This design was run with modified .lib files in place of the original ASAP7 PDK's. Gate delays, capacitances and power were changed (see the excerpt below), so these are not the results of the original ASAP7. The PDK's .lef, .gds and wire RC files are unchanged.

### config.mk
export PLATFORM = asap7
export DESIGN_NAME = alu_dispatch
export DESIGN_NICKNAME = d
export VERILOG_FILES = /design/src/rtl/alu_dispatch.sv
export SDC_FILE = /design/constraint.sdc
export NUM_CORES = 1
export LEC_CHECK = 0
export BC_NLDM_LIB_FILES = /design/modified/asap7sc7p5t_AO_RVT_FF_nldm_211120.lib /design/modified/asap7sc7p5t_INVBUF_RVT_FF_nldm_220122.lib /design/modified/asap7sc7p5t_OA_RVT_FF_nldm_211120.lib /design/modified/asap7sc7p5t_SIMPLE_RVT_FF_nldm_211120.lib /design/modified/asap7sc7p5t_SEQ_RVT_FF_nldm_220123.lib
export BUFFER_PORTS_ARGS = -buffer_cell BUFx2_ASAP7_75t_R
export CAP_MARGIN = 20
export CORE_MARGIN = 1.2
export CORE_UTILIZATION = 52
export CORNER = BC
export CTS_BUF_LIST = BUFx8_ASAP7_75t_R
export DETAILED_ROUTE_END_ITERATION = 8
export GPL_TIMING_DRIVEN = 1
export PLACE_DENSITY = 0.74
export SETUP_SLACK_MARGIN = 50.0
export SLEW_MARGIN = 25
export SYNTH_ARGS = -nofsm -noshare
export SYNTH_HDL_FRONTEND = slang
export SYNTH_SLANG_ARGS = --single-unit
### constraint.sdc
# times in ps, capacitances in fF
create_clock -name soc_clk -period 360 [get_ports soc_clk]
set_input_delay 54 -clock soc_clk [delete_from_list [all_inputs] [get_ports soc_clk]]
set_output_delay 54 -clock soc_clk [all_outputs]
set_load 2 [all_outputs]
### src/rtl/alu_dispatch.sv
// alu_dispatch: issue-side buffer placed directly upstream of ALU_top.
// Decoded ALU ops from the control unit are queued in a small FIFO and issued
// one at a time over the ALU accept/ready handshake. Each result is captured
// with its flags and destination tag and held until writeback consumes it.
// Only one op is ever outstanding in the ALU.
//
// Ports:
//   soc_clk, reset        clock (rising edge) and synchronous active-high reset
//   cu_valid/cu_ready     control-unit push handshake (cu_ready is a registered
//                         "not full" flag, forced low while reset is high)
//   cu_dat1/2, cu_instr,  operands, opcode (0 = no-op, dropped) and
//   cu_rd                 destination tag of the pushed op
//   ALU_accept            ALU captures disp_* on an edge where this is high
//   ALU_ready, ALU_out,   ALU result valid, result and flags
//   ALU_zero/overflow/con_met/err
//   disp_dat1/2,          operands and opcode presented to the ALU;
//   disp_instr            disp_instr is non-zero only while issuing
//   wb_valid/wb_ready     writeback handshake for the captured result
//   wb_data, wb_rd,       captured result, tag and flags
//   wb_zero/ovf/con_met/err
//   fifo_count            number of queued (not yet issued) ops
module alu_dispatch #(
  parameter int DEPTH   = 4,
  parameter int RD_W    = 5,
  parameter int TIMEOUT = 64
) (
  input  logic                       soc_clk,
  input  logic                       reset,
  input  logic                       cu_valid,
  output logic                       cu_ready,
  input  logic [31:0]                cu_dat1,
  input  logic [31:0]                cu_dat2,
  input  logic [5:0]                 cu_instr,
  input  logic [RD_W-1:0]            cu_rd,
  input  logic                       ALU_accept,
  input  logic                       ALU_ready,
  input  logic [31:0]                ALU_out,
  input  logic                       ALU_zero,
  input  logic                       ALU_overflow,
  input  logic                       ALU_con_met,
  input  logic                       ALU_err,
  output logic [31:0]                disp_dat1,
  output logic [31:0]                disp_dat2,
  output logic [5:0]                 disp_instr,
  output logic                       wb_valid,
  input  logic                       wb_ready,
  output logic [31:0]                wb_data,
  output logic [RD_W-1:0]            wb_rd,
  output logic                       wb_zero,
  output logic                       wb_ovf,
  output logic                       wb_con_met,
  output logic                       wb_err,
  output logic [$clog2(DEPTH+1)-1:0] fifo_count
);

  localparam int PTR_W   = $clog2(DEPTH);
  localparam int CNT_W   = $clog2(DEPTH + 1);
  // Wait counter only has to reach TIMEOUT-1.
  localparam int WC_W    = (TIMEOUT > 2) ? $clog2(TIMEOUT) : 1;
  localparam int TO_LAST = (TIMEOUT == 0) ? 0 : TIMEOUT - 1;

  typedef enum logic [1:0] {IDLE, ISSUE, WAIT, HOLD} state_t;

  typedef struct packed {
    logic [31:0]     dat1;
    logic [31:0]     dat2;
    logic [5:0]      instr;
    logic [RD_W-1:0] rd;
  } entry_t;

  entry_t            mem [DEPTH];
  entry_t            head;
  logic [PTR_W-1:0]  wr_ptr;
  logic [PTR_W-1:0]  rd_ptr;
  logic              full_q;
  logic              push;
  logic              pop;

  state_t            state;
  logic [RD_W-1:0]   tag;
  logic [WC_W-1:0]   wait_cnt;

  // Full flag is a register, so cu_ready never sees a same-cycle pop.
  assign cu_ready = ~full_q & ~reset;
  // A no-op completes the handshake but is never stored.
  assign push     = cu_valid & cu_ready & (cu_instr != 6'd0);
  // The FSM takes the head in IDLE, or in HOLD as the writeback is consumed.
  assign pop      = (fifo_count != '0) &&
                    ((state == IDLE) || ((state == HOLD) && wb_ready));
  assign head     = mem[rd_ptr];

  // NOTE: the storage array has no reset; the pointers and count define
  // which entries are live, so stale contents are never read.
  always_ff @(posedge soc_clk) begin
    if (push) begin
      mem[wr_ptr] <= '{dat1: cu_dat1, dat2: cu_dat2, instr: cu_instr, rd: cu_rd};
    end
  end

  always_ff @(posedge soc_clk) begin
    if (reset) begin
      wr_ptr     <= '0;
      rd_ptr     <= '0;
      fifo_count <= '0;
      full_q     <= 1'b0;
    end else begin
      if (push) wr_ptr <= wr_ptr + 1'b1;
      if (pop)  rd_ptr <= rd_ptr + 1'b1;
      case ({push, pop})
        2'b10: begin
          fifo_count <= fifo_count + 1'b1;
          full_q     <= (fifo_count == CNT_W'(DEPTH - 1));
        end
        2'b01: begin
          fifo_count <= fifo_count - 1'b1;
          full_q     <= 1'b0;
        end
        default: ;  // no change, including simultaneous push and pop
      endcase
    end
  end

  // NOTE: every register here is assigned with <= so all of them update
  // together from the values present before the edge.
  always_ff @(posedge soc_clk) begin
    if (reset) begin
      state      <= IDLE;
      disp_dat1  <= '0;
      disp_dat2  <= '0;
      disp_instr <= '0;
      tag        <= '0;
      wait_cnt   <= '0;
      wb_valid   <= 1'b0;
      wb_data    <= '0;
      wb_rd      <= '0;
      wb_zero    <= 1'b0;
      wb_ovf     <= 1'b0;
      wb_con_met <= 1'b0;
      wb_err     <= 1'b0;
    end else begin
      case (state)
        IDLE: begin
          if (pop) begin
            disp_dat1  <= head.dat1;
            disp_dat2  <= head.dat2;
            disp_instr <= head.instr;
            tag        <= head.rd;
            state      <= ISSUE;
          end
        end
        ISSUE: begin
          // Operands may linger; only the opcode marks an active issue.
          if (ALU_accept) begin
            disp_instr <= '0;
            wait_cnt   <= '0;
            state      <= WAIT;
          end
        end
        WAIT: begin
          if (ALU_ready) begin
            wb_data    <= ALU_out;
            wb_zero    <= ALU_zero;
            wb_ovf     <= ALU_overflow;
            wb_con_met <= ALU_con_met;
            wb_err     <= ALU_err;
            wb_rd      <= tag;
            wb_valid   <= 1'b1;
            state      <= HOLD;
          end else if ((TIMEOUT != 0) && (wait_cnt == WC_W'(TO_LAST))) begin
            // Forced error completion so a hung ALU cannot stall the pipe.
            wb_data    <= '0;
            wb_zero    <= 1'b0;
            wb_ovf     <= 1'b0;
            wb_con_met <= 1'b0;
            wb_err     <= 1'b1;
            wb_rd      <= tag;
            wb_valid   <= 1'b1;
            state      <= HOLD;
          end else begin
            wait_cnt <= wait_cnt + 1'b1;
          end
        end
        HOLD: begin
          if (wb_ready) begin
            wb_valid <= 1'b0;
            if (pop) begin
              disp_dat1  <= head.dat1;
              disp_dat2  <= head.dat2;
              disp_instr <= head.instr;
              tag        <= head.rd;
              state      <= ISSUE;
            end else begin
              state <= IDLE;
            end
          end
        end
        default: state <= IDLE;
      endcase
    end
  end

endmodule

### asap7_excerpts/config.mk
# Excerpt of asap7/config.mk
# A value set with ?= is a default, which the design's own settings replace.
export DONT_USE_CELLS          = *x1p*_ASAP7* *xp*_ASAP7*
export DONT_USE_CELLS          += SDF* ICG*
export IO_PLACER_H             ?= M4
export IO_PLACER_V             ?= M5
export MIN_ROUTING_LAYER       ?= M2
export MIN_CLK_ROUTING_LAYER   ?= M4
export MAX_ROUTING_LAYER       ?= M7
### asap7_excerpts/tech.lef
# Excerpt of asap7/lef/asap7_tech_1x_201209.lef
LAYER M2
  TYPE ROUTING ;
  DIRECTION HORIZONTAL ;
  WIDTH 0.018 ;
  PITCH 0.045 0.036 ;
END M2
LAYER M3
  TYPE ROUTING ;
  DIRECTION VERTICAL ;
  PITCH 0.036 ;
  WIDTH 0.018 ;
END M3
LAYER M4
  TYPE ROUTING ;
  DIRECTION HORIZONTAL ;
  PITCH 0.048 ;
  WIDTH 0.024 ;
END M4
LAYER M5
  TYPE ROUTING ;
  DIRECTION VERTICAL ;
  PITCH 0.048 ;
  WIDTH 0.024 ;
END M5
LAYER M6
  TYPE ROUTING ;
  DIRECTION HORIZONTAL ;
  PITCH 0.064 ;
  WIDTH 0.032 ;
END M6
LAYER M7
  TYPE ROUTING ;
  DIRECTION VERTICAL ;
  PITCH 0.064 ;
  WIDTH 0.032 ;
  TYPE ROUTING ;
  DIRECTION VERTICAL ;
END M7
# Excerpt of asap7/lef/asap7sc7p5t_28_R_1x_220121a.lef
SITE asap7sc7p5t
  CLASS CORE ;
  SIZE 0.054 BY 0.270 ;
END asap7sc7p5t
### asap7_excerpts/setRC.tcl
# Excerpt of asap7/setRC.tcl
# Resistance in kohm and capacitance in fF, per um of wire. Final timing uses extracted values instead.
set_layer_rc -layer M2 -resistance 4.62311E-02 -capacitance 1.84542E-01
set_layer_rc -layer M3 -resistance 3.63251E-02 -capacitance 1.53955E-01
set_layer_rc -layer M4 -resistance 2.03083E-02 -capacitance 1.89434E-01
set_layer_rc -layer M5 -resistance 1.93005E-02 -capacitance 1.71593E-01
set_layer_rc -layer M6 -resistance 1.18619E-02 -capacitance 1.76146E-01
set_layer_rc -layer M7 -resistance 1.25311E-02 -capacitance 1.47030E-01
set_wire_rc -signal -resistance 3.23151E-02 -capacitance 1.73323E-01
set_wire_rc -clock -resistance 5.13971E-02 -capacitance 1.44549E-01
### asap7_excerpts/modified/cells.lib
/* Modified .lib (not the original ASAP7 values) */
/* An excerpt, not the whole library; the values are the modified ones that the flow read. Cells:
   for some kinds of gate, the type with the most instances after synthesis of run 1. Some cells of
   the worst setup path after layout of run 1 are included. Some of that path's arcs have their
   delay table, with only the index points near the path's slews and loads. The other tables are
   samples, cut to their first index points. All files have the units and conditions of the first.
   Other cells, attributes and tables are omitted. */
/* /design/modified/asap7sc7p5t_AO_RVT_FF_nldm_211120.lib (modified) */
library (asap7sc7p5t_AO_RVT_FF_nldm_211120) {
  delay_model : table_lookup;
  capacitive_load_unit (1,ff);
  leakage_power_unit : "1pW";
  time_unit : "1ps";
  voltage_unit : "1V";
  nom_voltage : 0.77;
  lu_table_template (delay_template_7x7_x1) {
    variable_1 : input_net_transition;
    variable_2 : total_output_net_capacitance;
  }
  cell (AO21x1_ASAP7_75t_R) {
    area : 0.08748;
    leakage_power () {
      value : 184.534;
    }
    pin (Y) {
      direction : output;
      function : "(A1 * A2) + (B)";
      max_capacitance : 46.08;
      timing () {
        related_pin : "A1";
        timing_sense : positive_unate;
        timing_type : combinational;
        cell_rise (delay_template_7x7_x1) {
          index_1 ("5, 10");
          index_2 ("0.72, 1.44");
          values ( \
            "13.5361, 16.0332", \
            "14.4999, 17.0011" \
          );
        }
      }
    }
    pin (A1) {
      direction : input;
      capacitance : 0.855611;
    }
    pin (A2) {
      direction : input;
      capacitance : 0.875159;
    }
    pin (B) {
      direction : input;
      capacitance : 0.875559;
    }
  }
}
/* /design/modified/asap7sc7p5t_INVBUF_RVT_FF_nldm_220122.lib (modified) */
library (asap7sc7p5t_INVBUF_RVT_FF_nldm_211120) {
  lu_table_template (delay_template_7x7_x1) {
    variable_1 : input_net_transition;
    variable_2 : total_output_net_capacitance;
  }
  cell (BUFx2_ASAP7_75t_R) {
    area : 0.0729;
    leakage_power () {
      value : 193.962;
    }
    pin (Y) {
      direction : output;
      function : "A";
      max_capacitance : 92.16;
    }
    pin (A) {
      direction : input;
      capacitance : 0.773236;
    }
  }
  cell (BUFx6f_ASAP7_75t_R) {
    area : 0.1458;
    pin (Y) {
      direction : output;
      function : "A";
      max_capacitance : 184.32;
      timing () {
        related_pin : "A";
        timing_sense : positive_unate;
        timing_type : combinational;
        cell_fall (delay_template_7x7_x1) {
          index_1 ("80, 160, 320");
          index_2 ("46.08, 92.16");
          values ( \
            "35.2987, 49.1883", \
            "42.4493, 56.2506", \
            "53.0243, 66.8795" \
          );
        }
      }
    }
    pin (A) {
      direction : input;
      capacitance : 1.78643;
    }
  }
  cell (INVx1_ASAP7_75t_R) {
    area : 0.04374;
    leakage_power () {
      value : 59.3615;
    }
    pin (Y) {
      direction : output;
      function : "!A";
      max_capacitance : 46.08;
      timing () {
        related_pin : "A";
        timing_sense : negative_unate;
        timing_type : combinational;
        cell_rise (delay_template_7x7_x1) {
          index_1 ("5, 10, 20");
          index_2 ("0.72, 1.44");
          values ( \
            "3.29476, 4.54755", \
            "4.23236, 5.61434", \
            "5.55926, 7.39494" \
          );
        }
      }
    }
    pin (A) {
      direction : input;
      capacitance : 0.834134;
    }
  }
}
/* /design/modified/asap7sc7p5t_OA_RVT_FF_nldm_211120.lib (modified) */
library (asap7sc7p5t_OA_RVT_FF_nldm_211120) {
  lu_table_template (delay_template_7x7_x1) {
    variable_1 : input_net_transition;
    variable_2 : total_output_net_capacitance;
  }
  power_lut_template (power_template_7x7_x1) {
    variable_1 : input_transition_time;
    variable_2 : total_output_net_capacitance;
  }
  cell (OA211x2_ASAP7_75t_R) {
    area : 0.11664;
    leakage_power () {
      value : 206.556;
    }
    pin (Y) {
      direction : output;
      function : "(A1 * B * C) + (A2 * B * C)";
      max_capacitance : 92.16;
      timing () {
        related_pin : "A2";
        timing_sense : positive_unate;
        timing_type : combinational;
        cell_fall (delay_template_7x7_x1) {
          index_1 ("40, 80, 160, 320");
          index_2 ("1.44, 2.88");
          values ( \
            "19.998, 21.7114", \
            "25.2164, 27.0349", \
            "32.7634, 34.7498", \
            "43.901, 46.0992" \
          );
        }
      }
      internal_power () {
        related_pin : "C";
        when : "(!A1 * A2 * B)";
        rise_power (power_template_7x7_x1) {
          index_1 ("5, 10");
          index_2 ("1.44, 2.88");
          values ( \
            "0.295083, 0.302797", \
            "0.292346, 0.299799" \
          );
        }
      }
    }
    pin (A1) {
      direction : input;
      capacitance : 0.660223;
    }
    pin (A2) {
      direction : input;
      capacitance : 0.695911;
    }
    pin (B) {
      direction : input;
      capacitance : 0.533161;
    }
    pin (C) {
      direction : input;
      capacitance : 0.545658;
    }
  }
}
/* /design/modified/asap7sc7p5t_SIMPLE_RVT_FF_nldm_211120.lib (modified) */
library (asap7sc7p5t_SIMPLE_RVT_FF_nldm_250407) {
  lu_table_template (delay_template_7x7) {
    variable_1 : input_net_transition;
    variable_2 : total_output_net_capacitance;
  }
  power_lut_template (power_template_7x7) {
    variable_1 : input_transition_time;
    variable_2 : total_output_net_capacitance;
  }
  cell (AND3x1_ASAP7_75t_R) {
    area : 0.08748;
    cell_leakage_power : 165.72;
    leakage_power () {
      value : 165.72;
    }
    pin (Y) {
      direction : output;
      function : "(A * B * C)";
      max_capacitance : 46.08;
      timing () {
        related_pin : "A";
        timing_sense : positive_unate;
        timing_type : combinational;
        cell_rise (delay_template_7x7) {
          index_1 ("5, 10, 20");
          index_2 ("0.72, 1.44, 2.88");
          values ( \
            "15.8741, 18.454, 22.8594", \
            "17.1396, 19.7052, 24.1037", \
            "19.6481, 22.2272, 26.6396" \
          );
        }
      }
    }
    pin (A) {
      direction : input;
      capacitance : 0.692521;
    }
    pin (B) {
      direction : input;
      capacitance : 0.649194;
    }
    pin (C) {
      direction : input;
      capacitance : 0.684142;
    }
  }
  cell (NAND2x1_ASAP7_75t_R) {
    area : 0.08748;
    cell_leakage_power : 169.413;
    leakage_power () {
      value : 169.413;
    }
    pin (Y) {
      direction : output;
      function : "(!A) + (!B)";
      max_capacitance : 46.08;
      timing () {
        related_pin : "A";
        timing_sense : negative_unate;
        timing_type : combinational;
        cell_rise (delay_template_7x7) {
          index_1 ("5, 10, 20");
          index_2 ("0.72, 1.44, 2.88");
          values ( \
            "5.27336, 6.6349, 9.28152", \
            "6.38791, 7.75758, 10.4222", \
            "8.36012, 9.98981, 12.7595" \
          );
        }
      }
    }
    pin (A) {
      direction : input;
      capacitance : 1.35951;
    }
    pin (B) {
      direction : input;
      capacitance : 1.36149;
    }
  }
  cell (NOR2x1_ASAP7_75t_R) {
    area : 0.08748;
    cell_leakage_power : 65.5982;
    leakage_power () {
      value : 65.5982;
    }
    pin (Y) {
      direction : output;
      function : "(!A * !B)";
      max_capacitance : 46.08;
      timing () {
        related_pin : "A";
        timing_sense : negative_unate;
        timing_type : combinational;
        cell_rise (delay_template_7x7) {
          index_1 ("5, 10, 20");
          index_2 ("0.72, 1.44, 2.88");
          values ( \
            "7.82545, 10.0042, 14.2655", \
            "9.23107, 11.4793, 15.762", \
            "11.042, 13.7225, 18.4812" \
          );
        }
      }
      internal_power () {
        related_pin : "B";
        rise_power (power_template_7x7) {
          index_1 ("5, 10, 20");
          index_2 ("0.72, 1.44");
          values ( \
            "0.530327, 0.542583", \
            "0.516701, 0.526865", \
            "0.514293, 0.51945" \
          );
        }
      }
    }
    pin (A) {
      direction : input;
      capacitance : 1.44896;
    }
    pin (B) {
      direction : input;
      capacitance : 1.46857;
    }
  }
  cell (OR3x1_ASAP7_75t_R) {
    area : 0.08748;
    cell_leakage_power : 150.71;
    leakage_power () {
      value : 150.71;
    }
    pin (Y) {
      direction : output;
      function : "(A) + (B) + (C)";
      max_capacitance : 46.08;
      timing () {
        related_pin : "B";
        timing_sense : positive_unate;
        timing_type : combinational;
        cell_fall (delay_template_7x7) {
          index_1 ("5, 10");
          index_2 ("0.72, 1.44, 2.88");
          values ( \
            "12.6832, 14.3757, 17.1862", \
            "13.3814, 15.0695, 17.8766" \
          );
        }
      }
    }
    pin (A) {
      direction : input;
      capacitance : 0.849804;
    }
    pin (B) {
      direction : input;
      capacitance : 0.797143;
    }
    pin (C) {
      direction : input;
      capacitance : 0.840148;
    }
  }
  cell (XNOR2x2_ASAP7_75t_R) {
    area : 0.16038;
    cell_leakage_power : 429.135;
    leakage_power () {
      value : 429.135;
    }
    pin (Y) {
      direction : output;
      function : "(A * B) + (!A * !B)";
      max_capacitance : 92.16;
      timing () {
        related_pin : "A";
        timing_sense : non_unate;
        timing_type : combinational;
        cell_rise (delay_template_7x7) {
          index_1 ("5, 10, 20");
          index_2 ("1.44, 2.88");
          values ( \
            "19.0765, 21.1625", \
            "20.1394, 22.2304", \
            "21.9999, 24.0882" \
          );
        }
      }
    }
    pin (A) {
      direction : input;
      capacitance : 1.02813;
    }
    pin (B) {
      direction : input;
      capacitance : 0.963623;
    }
  }
}
/* /design/modified/asap7sc7p5t_SEQ_RVT_FF_nldm_220123.lib (modified) */
library (asap7sc7p5t_SEQ_RVT_FF_nldm_220123) {
  lu_table_template (delay_template_7x7) {
    variable_1 : input_net_transition;
    variable_2 : total_output_net_capacitance;
  }
  power_lut_template (passive_power_template_7x1) {
    variable_1 : input_transition_time;
  }
  cell (DFFHQNx1_ASAP7_75t_R) {
    area : 0.2916;
    leakage_power () {
      value : 298.382;
    }
    pin (QN) {
      direction : output;
      function : "IQN";
      max_capacitance : 46.08;
    }
    pin (CLK) {
      direction : input;
      capacitance : 0.50635;
      internal_power () {
        when : "(!D * !QN)";
        fall_power (passive_power_template_7x1) {
          index_1 ("5, 10, 20");
          values ( \
            "0.795632, 0.78921, 0.783494" \
          );
        }
      }
    }
    pin (D) {
      direction : input;
      capacitance : 0.602709;
    }
    ff (IQN,IQNN) {
      clocked_on : "CLK";
      next_state : "!D";
    }
  }
  cell (DFFHQNx3_ASAP7_75t_R) {
    area : 0.32076;
    pin (QN) {
      direction : output;
      function : "IQN";
      max_capacitance : 92.16;
      timing () {
        related_pin : "CLK";
        timing_sense : non_unate;
        timing_type : rising_edge;
        cell_fall (delay_template_7x7) {
          index_1 ("5, 10");
          index_2 ("11.52, 23.04, 46.08");
          values ( \
            "53.4447, 64.1566, 81.8495", \
            "54.7647, 65.4761, 83.1714" \
          );
        }
      }
    }
    pin (CLK) {
      direction : input;
      capacitance : 0.506509;
    }
    pin (D) {
      direction : input;
      capacitance : 0.602992;
    }
    ff (IQN,IQNN) {
      clocked_on : "CLK";
      next_state : "!D";
    }
  }
}
Results with the modified .lib:
After elaboration in Yosys (flattened, before gate mapping)
Memories as Yosys holds them, arrays and structs flattened. A register that Yosys moved wholly into a read port is not among the register bits.
Index checks and enable logic that the tools add are counted.
Storage, ports and cells
  memory bits (writable): 300
  memories kept: 1
  output and inout port bits: 116
  bits in registers: 133
  logic and storage cells: 101
  input bits: 117
Operators by class
  reduce and logical (&&, ||, !) cells: 18
  mux-type cells: 42
  bitwise operators: 5
  add/sub/neg operators: 5
  eq/ne operators: 13
Memories
  mem: depth 4, bits a word 75, rd ports 1, clocked after Yosys merged registers in 1, write ports 1, line 71  | entry_t mem [DEPTH];
Operators by type and width (count)
  32-bit 2-to-1 mux: 6
  32-bit case mux with 2 select lines: 2
  6-bit 2-to-1 mux: 5
  5-bit 2-to-1 mux: 4
  6-bit case mux with 3 select lines: 1
  2-bit 2-to-1 mux: 7
  6-bit case mux with 2 select lines: 1
  1-bit 2-to-1 mux: 11
  2-bit != test, second input constant: 5
  5-bit case mux with 2 select lines: 1
  2-bit nonzero test: 5
  2-bit case mux with 4 select lines: 1
  4-bit AND reduction: 2
  6-bit by 1-bit adder with 6-bit output, second input constant: 1
  2-bit == test, second input constant: 3
  6-bit == test, second input constant: 1
  3-bit case mux with 2 select lines: 1
  3-bit AND reduction: 2
  3-bit nonzero test: 2
  6-bit nonzero test: 1
  2-bit by 1-bit adder with 2-bit output, second input constant: 2
  2-bit by 1-bit == test with 1-bit output, second input constant: 2
  1-bit case mux with 2 select lines: 2
  2-bit AND reduction: 2
  other kinds (9): 13

Depth between registers and ports, before layout
Gate-level depths: netlist of run 1.
  depth in word-level cells: 7
  gate-level depth with buffers: 8
  depth with buffers taken out: 5

Least setup slack after synthesis of run 1
No wires, ideal clock.
  path type: input -> register
  start point: input port cu_instr[3]
  end point: memory mem[1][50] (netlist bit)
  slack: 170.2 ps
  setup time: 12.8 ps
  data required time: 347.2 ps
  path buffers: 3
  arrival time: 177.0 ps
  cell stages on the path: 8
  path through: OR4x1 -> OR3x2 -> AND4x1 -> BUFx3 -> BUFx6f -> BUFx6f -> NOR2x1 -> AO21x2
On the way
  longest elaborated chain between the ends: 4
Ends and longest elaborated chain
  from (decl): line 33  | input logic [5:0] cu_instr,
  6-bit nonzero test: line 86  | assign push = cu_valid & cu_ready & (cu_instr != 6'd0);
  1-bit bitwise AND: line 86
  1-bit 2-to-1 mux: line 95  | if (push) begin
  1-bit 2-to-1 mux (implied by the code): line 96  | mem[wr_ptr] <= '{dat1: cu_dat1, dat2: cu_dat2, instr: cu_instr, rd: cu_rd};
  to (decl): line 71
No other way between the ends.

The excerpt's cells in the synthesized netlist of run 1
Cells by type
  DFFHQNx1: count 435, area of all instances 126.846 sq um
  NOR2x1: count 306, area of all instances 26.769 sq um
  INVx1: count 282, area of all instances 12.335 sq um
  OA211x2: count 224, area of all instances 26.127 sq um
  AO21x1: count 204, area of all instances 17.846 sq um
  NAND2x1: count 154, area of all instances 13.472 sq um
  BUFx2: count 87, area of all instances 6.342 sq um
  OR3x1: count 79, area of all instances 6.911 sq um
  BUFx6f: count 15, area of all instances 2.187 sq um
  AND3x1: count 13, area of all instances 1.137 sq um
  XNOR2x2: count 2, area of all instances 0.321 sq um
  other types (19): count 271, area of all instances 28.008 sq um
  total: count 2072, area of all instances 268.301 sq um

Worst setup path after layout of run 1, arc by arc
With extracted wires. A load is pins plus wire; the timer also models wire resistance, so a delay can differ from the table's value at that load.
Launch
  path type: register -> register
  launch clock arrival: 50.0 ps
Arcs
  DFFHQNx3: arc CLK->QN, transitions rise->fall, wire delay to the input 0.0 ps, input slew 9.7 ps, fanout 33, output load 40.93 fF, cell delay 69.9 ps, output arrival 119.9 ps
  BUFx6f: arc A->Y, transitions fall->fall, wire delay to the input 19.5 ps, input slew 102.3 ps, fanout 71, output load 82.81 fF, cell delay 27.2 ps, output arrival 166.6 ps
  OA211x2: arc A2->Y, transitions fall->fall, wire delay to the input 48.8 ps, input slew 156.9 ps, fanout 1, output load 0.98 fF, cell delay 31.8 ps, output arrival 247.2 ps
  OR3x1: arc B->Y, transitions fall->fall, wire delay to the input 0.1 ps, input slew 8.2 ps, fanout 1, output load 1.38 fF, cell delay 14.6 ps, output arrival 261.8 ps
  OA211x2: arc B->Y, transitions fall->fall, wire delay to the input 0.3 ps, input slew 8.8 ps, fanout 1, output load 0.65 fF, cell delay 15.6 ps, output arrival 277.7 ps
End of the path
  arrival time: 277.8 ps
  data required time: 404.5 ps
  slack: 126.7 ps

Results with the modified .lib:
==> results.tsv, run 1 <==
stage	metric	value	unit
run_status	outcome	completed	
logic_synthesis	Post-synth top flop	DFFHQNx1	
layout	ANT cells	0	
grt	largest net degree at the start of global routing	130	
grt	Tot GR Track Use	9.54	%
logic_synthesis	Synth Instances	2072	
logic_synthesis	post-synth top area share	47.3	%
logic_synthesis	largest area contributor in the netlist	DFFHQNx1	
power	Flop pwr share	50.4	%
clocking	Post-CTS Setup Inserts	0	
critical_path	kind of critical path	flip-flop to flip-flop	
timing	Final WS setup	127	ps
timing	FMAX	4.29	GHz
logic_synthesis	Synthesized Nets	2189	
logic_synthesis	synth top area cells	DFFHQNx1 47%, NOR2x1 10%, OA211x2 9.7%	
logic_synthesis	Distinct cells, synth	30	
floorplan	Chip Width	25.1	um
place	Port Buf Inserts	232	
critical_path	crit-path max cell delay	70	ps
critical_path	CP required	404	ps
routing	routed len/inst	2.11	um
place	GP Congestion	0.563	
routing	drt via density	7.26	
floorplan	area of the die	631	sq um
critical_path	Critical R2R Capture	disp_dat1[22]	
floorplan	core area	507	sq um
floorplan	Die Ht	25.1	um
critical_path	Worst setup SP type	flip-flop	
power	NetSw	1810	uW
critical_path	flop-to-flop setup slack	127	ps
critical_path	Worst setup EP type	flip-flop	
power	P per Cell Area	22000	nW/um^2
timing	Setup Skew	4.14	ps
routing	DRT iter0 DRCs	448	
critical_path	Critical path destination	disp_dat1[22]	
timing	Hold Violations, Final	0	
grt	routing usage on M2	23.6	%
critical_path	CP cell instances	BUFx6f > OA211x2 > OR3x1 > OA211x2	
critical_path	Crit path arrival time	278	ps
timing	Hold Slack	15.1	ps
clocking	clock sinks	435	
critical_path	CP Max Fanout	71	
clocking	CTS tree	built	
clocking	total CTS buffers	39	
layout	Area growth syn-to-layout	8.35	%
clocking	H-tree levels	2	
timing	Slew Viols, Final	0	
routing	post-route ant nets	0	
timing	RSZ-0062 raised after global routing	no	
routing	drt pass-1 iters	4	
routing	vias post-DR	17600	
power	Tot Pwr	6400	uW
grt	GR Overflow Total	0	
place	Place WS	95.4	ps
grt	vias in the first global route	16000	
clocking	clock slew at reported path FFs	12	ps
layout	Core Util, Final	57.3	%
critical_path	r2r worst-path depth	4	
logic_synthesis	syn_area_per_cell	0.129	sq um
grt	M4 usage	2.61	%
timing	final period utilization	64.8	%
floorplan	cell row count	83	
logic_synthesis	mapped cell area	268	sq um
grt	first-pass GRT wire length	8130	um
layout	most frequent cells in the layout	434 x DFFHQNx1, 306 x NOR2x1, 298 x INVx1, 232 x BUFx2, 224 x OA211x2	
clocking	maximum root-to-sink buffer count	3	
timing	Worst slew margin	49.4	%
timing	Worst-Margin Slew	162	ps
clocking	Post-CTS Hold Fix Bufs	0	
power	Pint	4590	uW
timing	fin crit period	233	ps
grt	GRT busiest layer	M2	
critical_path	CP max-delay cell	DFFHQNx3	
logic_synthesis	sequential-to-total area share from yosys stat	47.3	%
layout	share of layout cells above drive strength 1	31.2	%
power	Max VDD drop	0.00762	V
clocking	insertion delay to the later sink of the worst-skew pair	51	ps
floorplan	I/O pin cnt	233	
power	Clk pwr share	19.8	%
hold_path	Min-Delay Path Class	input pin to flip-flop	
critical_path	cell mode on critical path	OA211x2	
power	P_leak	0.356	uW
layout	Nets	2351	
flow_run	Max Cap Viol	0	
place	half-perimeter wire length after placement	3420	um
routing	final WL	5110	um
layout	FILL cells	2592	
floorplan	Initial Util	52.9	%
layout	leading cell type in the layout, fill and taps excluded	DFFHQNx1	
logic_synthesis	post-synthesis register bit count	435	
clocking	Resized cells post-CTS	0	
timing	Final Setup Violations	0	
routing	drt drc	0	
logic_synthesis	yosys warns	1	
clocking	root buffer cell	BUFx8	
timing	Fin Setup TNS	0	ps
logic_synthesis	share of flip-flops with an asynchronous set or reset	0	%
grt	M3 Resource Use GR	17.9	%
power	Net Sw Frac	28.3	%
power	part of the power in combinational logic	29.9	%
[synthesized netlist by cell type, types with 9 or more instances]
cell type  instances
AND2x2            10
NOR2x1           306
DFFHQNx1         435
AND3x1            13
OR3x1             79
AO21x1           204
OA211x2          224
NAND2x1          154
BUFx3             56
BUFx2             87
OAI21x1            9
AO32x1            38
OA21x2            11
BUFx6f            15
AO21x2           110
INVx1            282
[worst min path at each step]
| stage | slack (ps) | cells after the start | startpoint | end |
|---|---|---|---|---|
| global route | 12 | 2 | ALU_out[16] | wb_data[16] |
| finish | 15 | 2 | ALU_out[16] | wb_data[16] |
| CTS | 12 | 2 | ALU_out[16] | wb_data[16] |
| floorplan | 37 | 2 | tag[0] | tag[0] |
| global placement | 37 | 2 | tag[3] | wb_rd[3] |
| detailed placement | 37 | 2 | tag[3] | tag[3] |
[worst max-delay path, delay by kind of cell, from the launching register on]
kind                   cells  cell delay (ps)
DFF                        1               70
and+or+nand+nor            1               15
AOI/OAI and AO/OA          2               47
buffers and inverters      1               27
[state kept, by name, summed over array words and instances, names as in the netlist, 2 cells and up, named ones only]
| register | count |
|---|---|
| disp_instr | 6 |
| state | 2 |
| tag | 5 |
| wb_rd | 5 |
| fifo_count | 3 |
| disp_dat2 | 32 |
| disp_dat1 | 32 |
| wb_data | 32 |
| mem | 300 |
| rd_ptr | 2 |
| wr_ptr | 2 |
| wait_cnt | 6 |
[cell families (layout without fill, tap and decap cells)]
group | after synthesis | after routing | share of synthesized area (%)
and+or+nand+nor | 586 | 586 | 19.3
DFF | 435 | 435 | 47.3
xor gates and xnor gates | 2 | 2 | 0.120
buffers and inverters | 441 | 630 | 9.62
AOI/OAI and AO/OA | 608 | 608 | 23.7
[power by group through the flow]
stage	clock [uW]	sequential, uW	combinational (uW)
floorplan	0	3250	1670
detailed placement	0	3280	1900
global route	1340	3250	2000
global placement	0	3280	1880
finish	1270	3220	1910
CTS	1280	3230	1910
[through the flow]
| stage | std cells | cell area (sq um) |
|---|---|---|
| final | 2427 | 291 |
| after global routing | 2427 | 291 |
| after CTS | 2426 | 290 |
| after detailed placement | 2358 | 282 |
| after global placement | 2356 | 281 |
| after floorplan | 2072 | 268 |
[layer usage]
layer | vias to the layer above | wire, um | share of wire, %
M1 | 7163 | - | -
M2 | 9385 | 2180 | 43
M3 | 921 | 2280 | 45
M4 | 152 | 469 | 9.2
M5 | 0 | 188 | 3.7
M6 | 0 | 0 | 0
M7 | - | 0 | 0
[layout make-up]
cell class | instances | area (sq um) | share of cell area, %
repair buffers | 279 | 22.5 | 7.73
well taps | 166 | 4.84 | 1.67
multi-input cells | 1196 | 116 | 39.8
clock inverters | 29 | 1.59 | 0.547
inverters | 283 | 12.4 | 4.26
flip-flops and latches | 435 | 127 | 43.6
clock buffers | 39 | 6.82 | 2.35
Power figures use the tool's default switching activity.
==> run 2: changes to the inputs <==
Clock period 360 ps to 229 ps, I/O delays scaled along.
Results with the modified .lib:
==> run 2 against run 1 <==
  * Sequential power rose by 59%
  * Global-route usage rose by 0.25 points
  * Power rose by 61%
  * Final cell count rose by 6.6%
  * Non-clock buffer count rose by 159
  * First-iteration DRC count rose by 5.6%
  * Largest power group unchanged
  * Critical path depth rose by 3
  * Clock-buffer cell count rose by 2
  * Clock power rose by 61%
  * Die area did not move
==> results.tsv, run 2 (synthesis results as in run 1) <==
stage	metric	value	unit
timing	Setup Skew	4.46	ps
clocking	CTS tree	built	
layout	Area growth syn-to-layout	16.5	%
floorplan	Chip Width	25.1	um
critical_path	r2r worst-path depth	7	
clocking	root buffer cell	BUFx8	
grt	vias in the first global route	16600	
critical_path	Crit path max-delay family	simple AND/OR/NAND/NOR gates	
critical_path	kind of critical path	flip-flop to flip-flop	
critical_path	Worst setup SP type	flip-flop	
floorplan	cell row count	83	
critical_path	Crit path arrival time	230	ps
critical_path	crit-path max cell delay	36	ps
clocking	total CTS buffers	40	
routing	vias post-DR	18600	
floorplan	core area	507	sq um
floorplan	area of the die	631	sq um
routing	post-route ant nets	0	
timing	final period utilization	80.7	%
timing	Final Setup Violations	0	
layout	Largest register FFs	300	
critical_path	Worst setup EP type	flip-flop	
timing	Worst slew margin	56.0	%
floorplan	I/O pin cnt	233	
critical_path	CP bufs+invs	3	
timing	fin crit period	185	ps
hold_path	hold_sp	cu_dat1[9]	
layout	ANT cells	0	
timing	FMAX	5.41	GHz
routing	drt via density	7.20	
power	Max VDD drop	0.0127	V
layout	most flop-heavy register	mem	
power	P per Cell Area	32900	nW/um^2
layout	most frequent cells in the layout	429 x DFFHQNx1, 321 x BUFx2, 295 x INVx1, 244 x NOR2x1, 224 x OA211x2	
grt	Tot GR Track Use	9.79	%
clocking	maximum root-to-sink buffer count	3	
clocking	insertion delay to the later sink of the worst-skew pair	51	ps
critical_path	flop-to-flop setup slack	44	ps
routing	DRT iter0 DRCs	473	
power	P_leak	0.408	uW
timing	Slew Viols, Final	0	
routing	drt pass-1 iters	5	
floorplan	Die Ht	25.1	um
grt	GR Overflow Total	0	
hold_path	WHS Endpoint	mem[0][52]	
critical_path	CP Max Fanout	21	
run_status	outcome	completed	
critical_path	RR Startpoint	full_q	
place	GP Congestion	0.562	
routing	routed len/inst	2.12	um
layout	FILL cells	2527	
clocking	clock slew at reported path FFs	11	ps
timing	Fin Setup TNS	0	ps
critical_path	Critical R2R Capture	mem[2][51]	
grt	largest net degree at the start of global routing	130	
floorplan	Initial Util	52.9	%
grt	first-pass GRT wire length	8340	um
clocking	H-tree levels	2	
layout	leading cell type in the layout, fill and taps excluded	DFFHQNx1	
place	half-perimeter wire length after placement	3450	um
routing	drt drc	0	
hold_path	Min-Delay Path Class	input pin to flip-flop	
flow_run	Max Cap Viol	0	
hold_path	hold path cells	2	
layout	share of layout cells above drive strength 1	38.8	%
routing	final WL	5480	um
layout	Nets	2511	
timing	Hold Violations, Final	0	
place	Port Buf Inserts	232	
timing	RSZ-0062 raised after global routing	yes	
clocking	clock sinks	435	
critical_path	CP cell instances	AND3x4 > BUFx3 > AND4x2 > BUFx6f > BUFx12f > NOR2x1 > AO21x2	
critical_path	CP max-delay cell	DFFHQNx1	
timing	Worst-Margin Slew	141	ps
critical_path	CP required	274	ps
timing	Hold Slack	3.56	ps
-- run 2: cell count changes in the layout (fill, tap and decap cells not counted), sizes merged --
| cell | before | now |
|---|---|---|
| BUF | 318 | 479 |
| INV | 312 | 309 |
| CKINVDC | 0 | 1 |
-- run 2: final cells by class --
class                   instances  area (sq um)  area share [%]
clock inverters                27          1.72           0.550
well taps                     166          4.84            1.55
inverters                     283          12.4            3.96
flip-flops and latches        435           127            40.6
multi-input cells            1196           120            38.3
clock buffers                  41          7.17            2.29
repair buffers                438          39.9            12.8
-- run 2: worst max path at each step --
stage	start	to	slack (ps)	cells after the start
4_1_cts	full_q	mem[3][67]	50	5
2_1_floorplan	cu_instr[3]	mem[1][50]	59	8
3_3_place_gp	cu_instr[3]	mem[0][53]	20	7
5_1_grt	full_q	mem[2][50]	42	7
3_5_place_dp	cu_instr[3]	mem[0][55]	19	7
6_report	full_q	mem[2][51]	44	7
-- run 2: power by group --
group | switching (uW) | internal [uW]
clock | 1010 | 1030
sequential | 671 | 4450
combinational | 1270 | 1870
-- run 2: metal layers --
metal / part of all wire [%] / up-vias / wire length, um / GRT usage, %
M1: - / 7481 / - / -
M2: 41 / 9961 / 2270 / 24.3
M3: 46 / 1025 / 2540 / 18.9
M4: 9.3 / 147 / 508 / 2.31
M5: 2.9 / 0 / 161 / 2.28
M6: 0 / 0 / 0 / 0
M7: 0 / - / 0 / 0
-- run 2: through the flow --
stage / total power, uW / cell area (sq um) / setup slack (ps) / instances / util, %
4_1_cts: 10200 / 300 / 49.6 / 2532 / 59.2
5_1_grt: 10600 / 313 / 42.1 / 2586 / 61.7
6_report: 10300 / 313 / 44.2 / 2586 / 61.7
2_1_floorplan: 7740 / 268 / 58.8 / 2072 / -
3_5_place_dp: 8160 / 284 / 18.7 / 2372 / 56.0
3_3_place_gp: 8130 / 284 / 19.6 / 2372 / 56.0
-- run 2: repair_timing --
action | in CTS | in global routing
pin swaps | 3 | 14
hold buffers | 87 | 1
resized for setup | 7 | 138
cloned | 0 | 17
hold endpoints to repair | 178 | 2
setup buffers | 5 | 36
endpoints found under the setup margin | 264 | 209
